### src/rtl/dsa_pkg.sv
// Shared types and widths for the output-image readback path.
package dsa_pkg;

    localparam int unsigned PIX_W = 8;
    localparam int unsigned CNT_W = 32;

    typedef enum logic [1:0] {
        RD_IDLE,
        RD_RUN,
        RD_DRAIN,
        RD_FIN
    } rd_state_e;

endpackage

### src/rtl/stream_skid_fifo.sv
// Two-entry registered FIFO; the head entry drives the stream outputs directly.
module stream_skid_fifo
    import dsa_pkg::*;
(
    input  logic             clk,
    input  logic             rst_n,
    input  logic             push,
    input  logic [PIX_W-1:0] push_data,
    input  logic             pop,
    output logic             head_valid,
    output logic [PIX_W-1:0] head_data,
    output logic [1:0]       occ
);

    logic [PIX_W-1:0] tail_data;
    logic [1:0]       occ_next;

    always_comb begin
        occ_next = occ;
        if (push && !pop) begin
            occ_next = occ + 2'd1;
        end else if (pop && !push) begin
            occ_next = occ - 2'd1;
        end
    end

    // Head only changes on pop or on a push into an empty FIFO.
    always_ff @(posedge clk or negedge rst_n) begin
        if (!rst_n) begin
            occ        <= 2'd0;
            head_valid <= 1'b0;
            head_data  <= '0;
            tail_data  <= '0;
        end else begin
            occ        <= occ_next;
            head_valid <= (occ_next != 2'd0);
            if (pop) begin
                head_data <= (push && occ == 2'd1) ? push_data : tail_data;
                if (push && occ == 2'd2) begin
                    tail_data <= push_data;
                end
            end else if (push) begin
                if (occ == 2'd0) begin
                    head_data <= push_data;
                end else begin
                    tail_data <= push_data;
                end
            end
        end
    end

endmodule

### src/rtl/out_stream_reader.sv
// Scans the output image BRAM from address 0 and streams pixels on a valid/ready
// byte interface, accumulating a transfer count and an additive checksum.
module out_stream_reader
    import dsa_pkg::*;
#(
    parameter int unsigned AW = 12
) (
    input  logic             clk,
    input  logic             rst_n,
    input  logic             start,
    input  logic [15:0]      i_out_w,
    input  logic [15:0]      i_out_h,
    output logic             busy,
    output logic             done,
    output logic             o_err_size,
    output logic [AW-1:0]    mem_raddr,
    input  logic [PIX_W-1:0] mem_rdata,
    output logic             m_valid,
    input  logic             m_ready,
    output logic [PIX_W-1:0] m_data,
    output logic             m_last,
    output logic [CNT_W-1:0] o_count,
    output logic [CNT_W-1:0] o_checksum
);

    localparam logic [CNT_W-1:0] MAX_PIX = CNT_W'(1) << AW;

    rd_state_e        state;
    logic [CNT_W-1:0] total;
    logic [CNT_W-1:0] req_total;
    logic [AW-1:0]    ptr;
    logic             rd_pend;
    logic             cap_pend;
    logic [1:0]       occ;
    logic             pop_c;
    logic             push_c;
    logic             issue_c;
    logic             cap_next;
    logic [1:0]       occ_next;
    logic [CNT_W-1:0] count_next;

    stream_skid_fifo u_fifo (
        .clk        (clk),
        .rst_n      (rst_n),
        .push       (push_c),
        .push_data  (mem_rdata),
        .pop        (pop_c),
        .head_valid (m_valid),
        .head_data  (m_data),
        .occ        (occ)
    );

    // rd_pend: address on the bus, not yet sampled by the BRAM.
    // cap_pend: data sitting in the BRAM output register. That register holds
    // while mem_raddr holds, so a capture can wait there until the FIFO has room;
    // a new read is only issued when the pending capture is guaranteed a slot.
    always_comb begin
        req_total  = CNT_W'(i_out_w) * CNT_W'(i_out_h);
        pop_c      = m_valid & m_ready;
        push_c     = cap_pend && ((occ - 2'(pop_c)) != 2'd2);
        occ_next   = occ - 2'(pop_c) + 2'(push_c);
        cap_next   = rd_pend | (cap_pend & ~push_c);
        issue_c    = (state == RD_RUN) && (occ_next != 2'd2);
        count_next = o_count + CNT_W'(pop_c);
    end

    always_ff @(posedge clk or negedge rst_n) begin
        if (!rst_n) begin
            state      <= RD_IDLE;
            total      <= '0;
            ptr        <= '0;
            rd_pend    <= 1'b0;
            cap_pend   <= 1'b0;
            busy       <= 1'b0;
            done       <= 1'b0;
            o_err_size <= 1'b0;
            mem_raddr  <= '0;
            m_last     <= 1'b0;
            o_count    <= '0;
            o_checksum <= '0;
        end else begin
            done     <= 1'b0;
            rd_pend  <= 1'b0;
            cap_pend <= cap_next;
            m_last   <= (occ_next != 2'd0) && (count_next == total - CNT_W'(1));

            if (pop_c) begin
                o_count    <= count_next;
                o_checksum <= o_checksum + CNT_W'(m_data);
            end

            case (state)
                RD_IDLE: begin
                    if (start) begin
                        total      <= req_total;
                        o_count    <= '0;
                        o_checksum <= '0;
                        o_err_size <= 1'b0;
                        if (req_total == '0 || req_total > MAX_PIX) begin
                            o_err_size <= 1'b1;
                            done       <= 1'b1;
                            state      <= RD_FIN;
                        end else begin
                            // First read goes out on the accepting edge.
                            mem_raddr <= '0;
                            ptr       <= AW'(1);
                            rd_pend   <= 1'b1;
                            busy      <= 1'b1;
                            state     <= (req_total == CNT_W'(1)) ? RD_DRAIN : RD_RUN;
                        end
                    end
                end
                RD_RUN: begin
                    if (issue_c) begin
                        mem_raddr <= ptr;
                        ptr       <= ptr + AW'(1);
                        rd_pend   <= 1'b1;
                        if (CNT_W'(ptr) == total - CNT_W'(1)) begin
                            state <= RD_DRAIN;
                        end
                    end
                end
                RD_DRAIN: begin
                    if (occ_next == 2'd0 && !cap_next) begin
                        busy  <= 1'b0;
                        done  <= 1'b1;
                        state <= RD_FIN;
                    end
                end
                RD_FIN: begin
                    state <= RD_IDLE;
                end
                default: begin
                    state <= RD_IDLE;
                end
            endcase
        end
    end

endmodule

### config.mk
export PLATFORM = asap7
export DESIGN_NAME = out_stream_reader
export DESIGN_NICKNAME = d
export VERILOG_FILES = /design/src/rtl/dsa_pkg.sv /design/src/rtl/stream_skid_fifo.sv /design/src/rtl/out_stream_reader.sv
export SDC_FILE = /design/constraint.sdc
export NUM_CORES = 1
export LEC_CHECK = 0
export ABC_CLOCK_PERIOD_IN_PS = 1010
export BUFFER_PORTS_ARGS = -buffer_cell BUFx2_ASAP7_75t_R
export CORE_ASPECT_RATIO = 1.75
export CORE_MARGIN = 1
export CORE_UTILIZATION = 55
export CORNER = BC
export DETAILED_ROUTE_END_ITERATION = 8
export GPL_TIMING_DRIVEN = 0
export PLACE_DENSITY_LB_ADDON = 0.2
export SYNTH_ARGS = -nofsm -noshare
export SYNTH_HDL_FRONTEND = slang
export SYNTH_SLANG_ARGS = --single-unit
export TNS_END_PERCENT = 30
### constraint.sdc
# times in ps, capacitances in fF
create_clock -name clk -period 1010 [get_ports clk]
set_clock_uncertainty 20 [all_clocks]
set_input_delay 202 -clock clk [delete_from_list [all_inputs] [get_ports clk]]
set_output_delay 202 -clock clk [all_outputs]
set_load 5 [all_outputs]
==> flow_results.org, run 1 <==
** Run status
- The flow ran to the end, and the final reports show no timing, DRC or antenna violations.

** Timing
- Final setup fails :: 0
- Share of the cycle needed by the critical path after routing :: 0.9133
- The number of max-slew violations in the final report came to 0.
- The routed design could run at a clock period as short as roughly 900 ps.
- Endpoints failing hold :: 0
- In the final timing run, aggregate negative setup slack is 0 ps.
- Final worst slack :: between 80 and 90 ps
- At the pin with the least slew margin, the transition time is 126.5 ps.
- RSZ-0062 raised after global routing :: no
- Top achievable clock speed :: 1.084 GHz
- In this run the tightest slew margin relative to its limit is 0.6047.

** Drt
- The final layout contains routed wiring with a total length of 5622 um.
- Once detail routing completed, the nets flagged for antenna violations numbered 0.
- Using the TritonRoute via totals, the vias-per-cell ratio works out to 6.719.
- Total number of vias :: 18240
- The first TritonRoute pass finished after 4 iterations.
- # DRC :: 0
- After detailed routing, the average wire length per cell comes to between 2 and 2.5 um.
- The first routing iteration left 435 violations.

** Global route
- Global routing finished with a remaining overflow of 0.
- Entering global routing, the biggest net connects 59 pins.
- Combined global-route utilization of all metal layers :: 0.1207
- Via count of the first global-routing pass :: 18180
- The first global-routing pass estimated between 8000 and 9000 um of wire.

** Worst setup path
- Worst R2R End :: o_checksum[31]$_DFF_PN0_
- Number of cells traversed by the worst register-to-register path :: 19
- Highest fanout seen on the critical path :: 10
- STA classifies the critical path startpoint as an input port.
- The startpoint identified for the worst register-to-register timing path is u_fifo.head_data[0]$_DFFE_PN0P_.
- At the worst endpoint, the arrival time is 953 ps.
- Setup slack of the worst register-to-register path :: between 400 and 500 ps
- Data required time of the worst path :: between 1000 and 1500 ps
- The critical path is of the in -> reg type.
- STA classifies the critical path endpoint as a flop.

** Finish
- Of the cells placed in the final design, the portion with a size suffix greater than 1 is 0.3814.
- After the flow finishes, the layout carries non-filler instances totaling 2715.
- Post-synthesis to final-layout area growth :: 11.17%
- After filler insertion, the fill cell instance count of the layout stands at 2646.
- Fin nets :: between 2000 and 3000
- 0 antenna diodes ended up in the layout.

** Logic synthesis
- Top-area cell type share of the netlist area :: 0.2102
- In this run the cell area of the synthesized design comes to 265.1 um2.
- For this run, the register share of the synthesized area comes to 0.2102.
- Ranking of synthesized cells by area :: DFFASRHQNx1_ASAP7_75t_R, FAx1_ASAP7_75t_R, AND2x2_ASAP7_75t_R
- Most instantiated cells after synthesis :: INVx1_ASAP7_75t_R, AND2x2_ASAP7_75t_R, FAx1_ASAP7_75t_R, XNOR2x2_ASAP7_75t_R, DFFASRHQNx1_ASAP7_75t_R
- Post-synthesis cell type with the largest combined area :: DFFASRHQNx1_ASAP7_75t_R
- Distinct cell type count of the synthesized netlist :: between 40 and 50
- Synthesized area per cell :: 0.1204 um2
- In this run, synthesis produced a sequential element count of 147.
- For this run, the number of Yosys warnings is 1.
- Cell with the most instances after synthesis :: INVx1_ASAP7_75t_R
- Syn Inst Count :: 2202
- Share of flip-flops with an asynchronous set or reset after synthesis :: 1.000
- In the synthesized netlist the dominant register cell turns out to be DFFASRHQNx1_ASAP7_75t_R.

** Clock network
- Clock insertion delay at the later pin of the skew report :: about 60 ps
- Clock slew at the register clock pins of the worst setup and hold paths :: 10 ps
- Longest Clk Path Bufs :: 2
- Post-CTS timing repair inserted 0 buffers for setup.
- The H-tree was split into 4 levels.
- Post-CTS repair changed the size of 0 cells.
- TritonCTS built the clock tree.
- Cell at the root of the clock tree :: BUFx8_ASAP7_75t_R
- Number of buffers inserted by hold repair at cts :: 0
- The clock drives around 150 sinks.
- TritonCTS created 17 clock buffers.

** Job
- Across the run, the number of max-cap violations was 0.

** Floorplan
- Initial core utilization :: 0.5554
- Number of top-level pins :: 133
- Die X :: 18.60 um
- Core outline area :: 477.4 um2
- Row generation in the floorplan step produced roughly 110 rows.
- Measured along the y axis, the die boundary spans 31.04 um.
- The die covers 577.3 um2.

** Placed design
- Cell count after placement :: 2683
- Routability cong. :: 0.6020
- Detailed placement ended at an HPWL of 4917 um.
- Input and output buffers added on the ports amount to 119.
- At the placement stage, the worst setup path has a slack of 30.28 ps.

** Hold path
- Capture endpoint of the worst hold path :: cap_pend$_DFF_PN0_
- Counting instances, the worst hold path has a depth of 1.
- Worst hold path type :: reg -> reg
- The worst hold path begins at rd_pend$_DFF_PN0_.
state kept, by name, indices dropped and copies added, names as in the netlist:
| register | cells |
|---|---|
| busy | 1 |
| cap_pend | 1 |
| done | 1 |
| m_last | 1 |
| mem_raddr | 12 |
| o_checksum | 32 |
| o_count | 32 |
| o_err_size | 1 |
| ptr | 12 |
| rd_pend | 1 |
| state | 2 |
| total | 32 |
| u_fifo.head_data | 8 |
| u_fifo.head_valid | 1 |
| u_fifo.occ | 2 |
| u_fifo.tail_data | 8 |
layer usage:
layer,wire (um),global-route usage
M4,345,0.01456
M3,3462,0.3103
M2,1587,0.2115
M7,33,0.005363
M5,192,0.03317
M6,0,0
cells by family after synthesis:
kind of cell / share of synthesized area
adder cells (fa/ha/maj): 0.1642
AO/OA/AOI/OAI: 0.09635
other: 0.0001650
AND/OR/NAND/NOR: 0.2876
flip-flops: 0.2102
buffers and inverters: 0.1003
XOR/XNOR: 0.1413
cell type report:
type,count,area [um2],share of cell area
multi-input combinational,1524,182.8,0.6201
sequential,147,55.72,0.1891
inverter,422,18.47,0.06268
timing repair buffer,121,9.331,0.03166
buffer,108,8.106,0.02750
clock buffer,24,6.721,0.02280
tie,147,6.430,0.02182
tap,214,6.240,0.02117
clock inverter,8,0.9331,0.003166
critical path, cell delays in order:
cell,delay [ps]
BUFx2_ASAP7_75t_R,12
BUFx2_ASAP7_75t_R,26
BUFx2_ASAP7_75t_R,30
AND2x2_ASAP7_75t_R,22
FAx1_ASAP7_75t_R,50
XOR2x2_ASAP7_75t_R,34
AND3x1_ASAP7_75t_R,26
FAx1_ASAP7_75t_R,50
XOR2x2_ASAP7_75t_R,31
FAx1_ASAP7_75t_R,65
FAx1_ASAP7_75t_R,42
INVx1_ASAP7_75t_R,17
FAx1_ASAP7_75t_R,33
AOI211x1_ASAP7_75t_R,23
OR5x1_ASAP7_75t_R,45
NAND2x1_ASAP7_75t_R,19
AO21x1_ASAP7_75t_R,24
AO221x1_ASAP7_75t_R,24
XNOR2x2_ASAP7_75t_R,29
OR4x1_ASAP7_75t_R,23
OR5x1_ASAP7_75t_R,39
OR4x1_ASAP7_75t_R,32
BUFx2_ASAP7_75t_R,24
AND2x2_ASAP7_75t_R,20
stage by stage:
stage / hold slack, ps / area [um2] / util
CTS: 15.28 / 294.7 / 0.6174
finish: 15.14 / 294.7 / 0.6174
detailed placement: 15.19 / 287.1 / 0.6014
global placement: 15.02 / 286.4 / 0.6000
floorplan: 14.08 / 271.5 / -
global route: 16.01 / 294.7 / 0.6174
how the worst max path moves through the flow:
stage	slack (ps)	start	cells past startpoint	endpoint
finish	88	i_out_w[2]	24	ptr[9]$_DFFE_PN0P_
global route	65	i_out_w[2]	23	mem_raddr[11]$_DFFE_PN0P_
CTS	90	i_out_w[2]	23	rd_pend$_DFF_PN0_
detailed placement	30	i_out_w[2]	24	ptr[9]$_DFFE_PN0P_
global placement	37	i_out_w[2]	24	ptr[9]$_DFFE_PN0P_
floorplan	112	i_out_w[0]	23	rd_pend$_DFF_PN0_
cells in the final DEF, fill, tap and decap left out, types with 6 or more instances in the layout:
cell	n
AND2x2_ASAP7_75t_R	299
AND3x1_ASAP7_75t_R	98
AND4x1_ASAP7_75t_R	22
AND5x1_ASAP7_75t_R	11
AO21x1_ASAP7_75t_R	83
AOI211x1_ASAP7_75t_R	6
AOI21x1_ASAP7_75t_R	13
BUFx16f_ASAP7_75t_R	18
BUFx2_ASAP7_75t_R	219
BUFx3_ASAP7_75t_R	6
DFFASRHQNx1_ASAP7_75t_R	147
FAx1_ASAP7_75t_R	192
INVx1_ASAP7_75t_R	421
MAJx2_ASAP7_75t_R	33
NAND2x1_ASAP7_75t_R	121
NAND3x1_ASAP7_75t_R	8
NOR2x1_ASAP7_75t_R	85
NOR3x1_ASAP7_75t_R	7
OA211x2_ASAP7_75t_R	14
OA21x2_ASAP7_75t_R	52
OAI21x1_ASAP7_75t_R	40
OR2x2_ASAP7_75t_R	50
OR3x1_ASAP7_75t_R	71
OR4x1_ASAP7_75t_R	32
OR5x1_ASAP7_75t_R	20
TIEHIx1_ASAP7_75t_R	147
XNOR2x1_ASAP7_75t_R	6
XNOR2x2_ASAP7_75t_R	154
XOR2x2_ASAP7_75t_R	73
Power of run 1 is not shown: default switching activity piles up to over one toggle a cycle in this logic, so the estimate is an artifact.
==> inputs of run 2 (changes only) <==
- PLACE_DENSITY_LB_ADDON: 0.2 -> 0.3
- SLEW_MARGIN: default -> 25
- SYNTH_HIERARCHICAL: default -> 1
- SYNTH_MINIMUM_KEEP_SIZE: default -> 0
==> run 2 against run 1 <==
Compared with the run above:
- flip-flop and latch count is the same
- cell area shrank 1.3%
- non-clock buffer count is 15 lower
- first-iteration DRC count is 14% lower
- register-to-register slack improved by 15 ps
- die area is 1.5% lower
- hold slack worse by 3.6 ps
- area after synthesis decreased by 1.6%
- routed wire length down 1.6%
- via count fell by 2.6%
- fmax down 0.56%
- utilization up 0.19 points
- critical endpoint is now rd_pend$_DFF_PN0_
- highest routed layer unchanged
==> flow_results.org, run 2 <==
** Logic synthesis
- Cell with the most instances after synthesis :: INVx1_ASAP7_75t_R
- Syn Inst Count :: 2131
- Adder-Cell Fraction of Synth Area :: 0.1679
- The fraction of the mapped netlist area in compound gates was 0.09505.
- Summing every instance area after synthesis gives 260.8 um2.
- Sequential cell area fraction in the yosys report :: 0.2137
- After synthesis, the netlist uses 46 different library cells.
- Main combinational cell family by area after synthesis :: simple AND/OR/NAND/NOR gates
- Post-synthesis cell type with the largest combined area :: DFFASRHQNx1_ASAP7_75t_R
- Share of synthesized cell area in and, or, nand and nor gates :: 0.2692
- Ranking of synthesized cells by area :: DFFASRHQNx1_ASAP7_75t_R, FAx1_ASAP7_75t_R, AND2x2_ASAP7_75t_R
- Most instantiated cells after synthesis :: INVx1_ASAP7_75t_R, AND2x2_ASAP7_75t_R, FAx1_ASAP7_75t_R, XNOR2x2_ASAP7_75t_R, DFFASRHQNx1_ASAP7_75t_R
- Of the post-synthesis cell area, the dominant cell type holds 0.2137.
- Synthesis warning total :: 33
- Synthesized area per cell :: 0.1224 um2
- XOR/XNOR share of the synthesized area :: 0.1526
- Among all flip-flop cells after synthesis, the most frequent one is DFFASRHQNx1_ASAP7_75t_R.
- Counting flops and latches in the post-synthesis netlist gives 147.
- Share of flip-flops with an asynchronous set or reset after synthesis :: 1.000

** Hold path
- The path with the worst hold slack has its endpoint at cap_pend$_DFF_PN0_.
- Hold Path Origin :: rd_pend$_DFF_PN0_
- Worst hold path type :: reg -> reg
- Along the worst hold path, the cell count comes to 1.

** Drt
- Before antenna repair, the detailed router went through 4 iterations.
- Post-detailed-route via-to-cell ratio :: 6.728
- Starting DRC count in detailed routing :: 375
- After detailed routing, the number of remaining DRC violations is 0.
- Across all layers, the routed design uses 17760 vias.
- Number of nets with antenna violations after detailed routing :: 0
- After detailed routing, the total wire length is 5530 um.
- After detailed routing, the average wire length per cell comes to 2.095 um.

** Worst setup path
- For the worst setup path, the data required time is 1027 ps.
- For this run, the slowest stage of the critical path takes 88 ps.
- Crit path arrival time :: between 900 and 1000 ps
- Highest fanout seen on the critical path :: 10
- Across all register-to-register paths, the minimum setup slack is 427 ps.
- The worst setup path is launched from an input port.
- Critical path's most frequent cell :: FAx1_ASAP7_75t_R
- Startpoint of the most critical register-to-register path :: u_fifo/head_data[0]$_DFFE_PN0P_
- The worst register-to-register path ends at o_checksum[30]$_DFF_PN0_.
- The largest individual stage delay along the critical path comes from the cell FAx1_ASAP7_75t_R.
- Critical Path Sink Type :: flop
- Category of the most critical setup path :: in -> reg
- Number of cells traversed by the worst register-to-register path :: 21

** Floorplan
- Core outline area :: 469.8 um2
- In this run the vertical extent of the chip is around 31 um.
- Row Count :: 106
- For this configuration, the core starts out at a cell density of 0.5551.
- The die covers approximately 570 um2.
- Measured along the x axis, the die boundary spans between 15 and 20 um.
- Number of top-level pins :: 133

** Timing
- Setup violations remaining at the end of the flow were counted as 0.
- Share of the cycle needed by the critical path after routing :: 0.9184
- The final number of hold-violating endpoints came to 0.
- Measured against its own limit, the worst slew margin works out to 0.5904.
- For the final routed database, the setup TNS stands at 0 ps.
- Crit path time final :: between 900 and 1000 ps
- Top achievable clock speed :: 1.078 GHz
- The number of max-slew violations in the final report was 0.
- Worst Tran Pin Value :: 131.1 ps
- RSZ-0062 raised after global routing :: no

** Placed design
- Detailed placement finished with a half-perimeter wire length of 4830 um.
- Input/output buffers :: approximately 120
- Routability-driven placement finished with a final weighted congestion of 0.5792.

** Run status
- The flow ran to the end, and the final reports show no timing, DRC or antenna violations.

** Job
- Across the run, the number of max-cap violations was 0.

** Global route
- Entering global routing, the biggest net connects 53 pins.
- In the global route stage, overall resource usage came out at 0.1198.
- The first global-routing pass estimated between 8000 and 9000 um of wire.
- The via count of the first global-routing pass was about 18000.
- Sum of overflow across all layers after global routing :: 0

** Finish
- Multi-input combinational cell area :: 178.6 um2
- The net count of the finished layout is 2651.
- Commonest cells after routing, fill and taps aside :: INVx1_ASAP7_75t_R, AND2x2_ASAP7_75t_R, BUFx2_ASAP7_75t_R
- The repair_antennas step left the layout with diodes totalling 0.
- The largest registers in the layout are o_checksum: 32 flops, o_count: 32 flops, total: 32 flops.
- Post-synthesis to final-layout area growth :: 11.57%
- Fraction of final layout cells sized beyond drive strength 1 :: 0.4057
- Register Area :: 55.72 um2
- Total of fill cells in the finished design :: 2475
- Most common library cell in the layout ignoring fill and taps :: INVx1_ASAP7_75t_R

** Clock network
- Number of buffers inserted by hold repair at cts :: 0
- Longest Clk Path Bufs :: 2
- Number of buffers created by CTS :: 17
- For this design, the sink count on the clock tree is 147.
- Cell at the root of the clock tree :: BUFx8_ASAP7_75t_R
- Count of H-tree levels built during CTS :: 4
- Clock insertion delay at the later pin of the skew report :: about 62 ps
- Buffer count from post-CTS setup fixing :: 0
- Cts repair resizes :: 0
- Clock tree from TritonCTS :: built
- Clock slew at the register clock pins of the worst setup and hold paths :: between 10 and 15 ps
[run 2: worst max-delay path by stage]
stage / start / end / slack (ps) / cells after the start
2_1_floorplan: i_out_w[0] / rd_pend$_DFF_PN0_ / 117 / 25
3_3_place_gp: i_out_h[2] / rd_pend$_DFF_PN0_ / 40 / 26
3_5_place_dp: i_out_h[2] / rd_pend$_DFF_PN0_ / 31 / 26
4_1_cts: i_out_h[2] / rd_pend$_DFF_PN0_ / 87 / 26
5_1_grt: i_out_h[2] / rd_pend$_DFF_PN0_ / 53 / 26
6_report: i_out_h[2] / rd_pend$_DFF_PN0_ / 82 / 26
[run 2: critical path, delay by kind of cell]
kind            cells  cell delay, ps
compound gates      6             149
xor+xnor            2              77
fa+ha+maj           6             246
buf+inv             9             169
simple gates        3              89
[run 2: kinds of logic after synthesis]
kind of cell / after synthesis
and+or+nand+nor: 766
buffers and inverters: 532
xor gates and xnor gates: 248
adders and majority gates: 227
AOI/OAI and AO/OA: 209
DFF: 147
other: 2
[run 2: layout make-up]
class,count,share of cell area
Multi-Input combinational cell,1450,0.6137
Sequential cell,147,0.1915
Inverter,438,0.06600
Timing Repair Buffer,120,0.03272
Buffer,94,0.02475
Tie cell,147,0.02210
Tap cell,212,0.02125
Clock buffer,19,0.01964
Clock inverter,13,0.008318
[run 2: routing by layer]
layer	wire length [um]	vias up	track usage
M1	-	6587	-
M6	0	2	0.0001111
M4	347	116	0.01610
M5	217	2	0.03512
M2	1505	10200	0.2053
M3	3449	855	0.3101
M7	10	-	0.001742
[run 2: stage by stage]
stage               setup slack (ps)    util  cells  hold slack, ps  instance area (um2)
finish                         82.40  0.6193   2640           11.54                291.0
global route                   52.78  0.6193   2640           11.74                291.0
CTS                            86.79  0.6193   2640           9.205                291.0
detailed placement             31.19  0.6020   2608           16.09                282.8
global placement               39.83  0.5999   2605           15.68                281.8
floorplan                      117.0       -   2276           15.08                267.1
Power of run 2 is left out for the same reason.
==> inputs of run 3 (changes only) <==
- CORE_UTILIZATION: 55 -> 35
==> run 3 against run 2 <==
Compared with the run above:
- routed wire length increased by 6.5%
- cell area increased by 0.38%
- first-iteration DRC count increased by 0.53%
- clock-buffer cell count increased by 2
- fmax increased by 0.37%
- sequential share of layout area decreased by 0.073 points
- non-clock buffer count unchanged
- hold slack improved by 6.6 ps
- flip-flop and latch count unchanged
- register-to-register slack about the same
- via count decreased by 1.1%
==> flow_results.org, run 3 (synthesized netlist as in run 2, its figures left out) <==
** Floorplan
- The die covers 862.5 um2.
- The die is 22.63 um wide.
- Initial core utilization :: 0.3530
- Die height :: 38.11 um
- During I/O placement, the number of pins put on the boundary was around 130.
- The total area inside the core boundary comes to 738.8 um2.
- Row Count :: 133

** Worst setup path
- The cell that appears most often on the critical path is FAx1_ASAP7_75t_R.
- Critical path startpoint category :: input port
- Worst R2R End :: o_checksum[30]$_DFF_PN0_
- Setup crit end :: mem_raddr[7]$_DFFE_PN0P_
- Slowest cell on the critical path :: FAx1_ASAP7_75t_R
- In this run the worst path has a maximum fanout of 10.
- Data required time of the worst path :: 1039 ps
- In this run the register-to-register setup slack is between 400 and 500 ps.
- STA classifies the critical path endpoint as a flop.
- At the worst endpoint, the arrival time is 953 ps.
- Worst path depth :: 27
- Combined buffer and inverter count along the critical path :: 9
- Category of the most critical setup path :: in -> reg
- Broken down by cell family, the worst path's largest delay share belongs to adder cells.
- In this run the critical register-to-register path is launched from u_fifo/head_data[0]$_DFFE_PN0P_.
- In this design, the stage delay of the slowest critical-path cell is 90 ps.
- In this run the worst setup path begins at i_out_h[2].
- For the worst flop-to-flop path, the logic depth is 21.

** Drt
- First-pass iteration count of the detailed router :: 3
- In the routed design, unresolved DRC markers number 0.
- The routed layout has 17570 vias.
- After detailed routing, the average wire length per cell comes to 2.187 um.
- Post-detailed-route via-to-cell ratio :: 6.523
- The detail route stage leaves a number of antenna-violating nets equal to 0.
- Summed over all layers, the routed wires come to approximately 6000 um.
- Starting DRC count in detailed routing :: 377

** Placed design
- The congestion estimate from routability-driven global placement came to 0.5557.
- After detailed placement, the total cell area comes to 284.4 um2.
- In this run the tool buffered the top-level ports with about 120 buffer cells.
- Including well taps, the total number of placed cells is 2662.
- Sum of net half-perimeters after detailed placement :: 5177 um

** Finish
- In the final layout, flip-flops and latches occupy 55.72 um2.
- Of the cells placed in the final design, the portion with a size suffix greater than 1 is 0.4057.
- In the final layout, the multi-input gates occupy 178.6 um2.
- Post-synthesis to final-layout area growth :: 12.00%
- Leaving out fill and tap cells, the most frequent cell in the layout is INVx1_ASAP7_75t_R.
- For this run, the post-layout net count is 2651.
- Total non-filler cell area in the finished layout :: 292.1 um2
- In the final layout, the registers with the most flip-flops are o_checksum: 32 flops, o_count: 32 flops, total: 32 flops.
- After the flow finishes, the layout carries non-filler instances totaling between 2000 and 3000.
- Commonest cells after routing, fill and taps aside :: INVx1_ASAP7_75t_R, AND2x2_ASAP7_75t_R, BUFx2_ASAP7_75t_R
- Total of fill cells in the finished design :: 3679
- The repair_antennas step left the layout with diodes totalling 0.

** Timing
- The routed design could run at a clock period as short as 924.2 ps.
- Final setup fails :: 0
- After routing, the total negative slack on setup checks comes to 0 ps.
- Worst Tran Pin Value :: about 120 ps
- Based on the critical path, the design can be clocked at up to 1.082 GHz.
- The number of max-slew violations in the final report came to 0.
- Of the available clock period, the critical path in the final layout requires 0.9150.
- The final number of hold-violating endpoints was 0.
- RSZ-0062 raised after global routing :: no
- Worst rel slew slack :: 0.6170

** Power and ir drop
- Portion of total power attributed to the clock network :: 0.077
- For this design the static power due to leakage is 191.7 nW.
- P_int :: just under 2 mW
- Switching part of the total power :: 0.4793
- The share of total power dissipated in combinational logic is 0.832.
- The worst-case IR drop observed on VDD is 8.270 mV.
- Net Sw Power :: 1.814 mW
- Pwr dens :: approximately 13000 mW/mm2
- Share of total power in sequential cells :: 0.090

** Clock network
- Clock tree synthesis selected as its root buffer the cell BUFx8_ASAP7_75t_R.
- Number of buffers created by CTS :: 17
- At the later pin of the worst-skew pair, clock insertion delay measures 62 ps.
- TritonCTS built the clock tree.
- Buffers added to address setup during post-CTS repair amount to 0.
- Longest Clk Path Bufs :: 2
- After clock tree synthesis, the repair step resized 0 gates.
- Count of H-tree levels built during CTS :: 4
- Hold repair after CTS inserted 0 buffers.
- Number of sinks handled by clock tree synthesis :: 147
- After clock tree synthesis, the clock-pin slew on the worst setup and hold paths is 10 ps.

** Global route
- Entering global routing, the biggest net connects 44 pins.
- Across every metal layer, demand over resource in global routing totals 0.08484.
- Global routing finished with a remaining overflow of 0.
- The first global-routing pass estimated 9310 um of wire.
- Via count of the first global-routing pass :: 17770

** Hold path
- Worst hold path type :: reg -> reg

** Run status
- Run status :: finished, final reports clean

** Job
- Max-Cap Viols :: 0
[run 3: final cells by class]
class                           count  share of cell area
Clock buffer                       21             0.02117
Tap cell                          266             0.02656
Clock inverter                     11            0.005092
Inverter                          438             0.06574
Buffer                             94             0.02466
Timing Repair Buffer              120             0.03260
Multi-Input combinational cell   1450              0.6114
Tie cell                          147             0.02201
Sequential cell                   147              0.1908
[run 3: how the worst min path moves through the flow]
stage,from,to,slack [ps],cells past startpoint
after floorplan,rd_pend$_DFF_PN0_,cap_pend$_DFF_PN0_,15,1
after global placement,mem_raddr[4]$_DFFE_PN0P_,mem_raddr[4]$_DFFE_PN0P_,18,1
after detailed placement,mem_raddr[9]$_DFFE_PN0P_,mem_raddr[9]$_DFFE_PN0P_,18,1
after CTS,rd_pend$_DFF_PN0_,cap_pend$_DFF_PN0_,18,1
after global routing,rd_pend$_DFF_PN0_,cap_pend$_DFF_PN0_,19,1
final,mem_raddr[9]$_DFFE_PN0P_,mem_raddr[9]$_DFFE_PN0P_,18,1
[run 3: routing by layer]
layer / global-route usage / wire length, um / up-vias
M7: 0 / 0 / -
M6: 0 / 0 / 0
M5: 0.02092 / 179 / 0
M4: 0.01262 / 323 / 78
M3: 0.2164 / 3603 / 655
M2: 0.1530 / 1785 / 10250
M1: - / - / 6593
[run 3: per-stage QoR]
| stage | util | power, mW | hold slack [ps] | setup slack, ps |
|---|---|---|---|---|
| 2_1_floorplan | - | 3.195 | 15.08 | 117.0 |
| 3_3_place_gp | 0.3836 | 3.480 | 18.24 | 32.44 |
| 3_5_place_dp | 0.3849 | 3.509 | 18.28 | 29.96 |
| 4_1_cts | 0.3953 | 3.805 | 18.36 | 90.43 |
| 5_1_grt | 0.3953 | 3.943 | 18.91 | 56.51 |
| 6_report | 0.3953 | 3.785 | 18.14 | 85.83 |
[run 3: power groups by stage]
stage / clock, mW / combinational (mW) / sequential [mW]
final: 0.292 / 3.15 / 0.342
after global routing: 0.304 / 3.29 / 0.347
after CTS: 0.296 / 3.17 / 0.343
after detailed placement: 0 / 3.16 / 0.347
after global placement: 0 / 3.13 / 0.346
after floorplan: 0 / 2.86 / 0.334
Note: power is estimated with default switching activity, not from simulation.
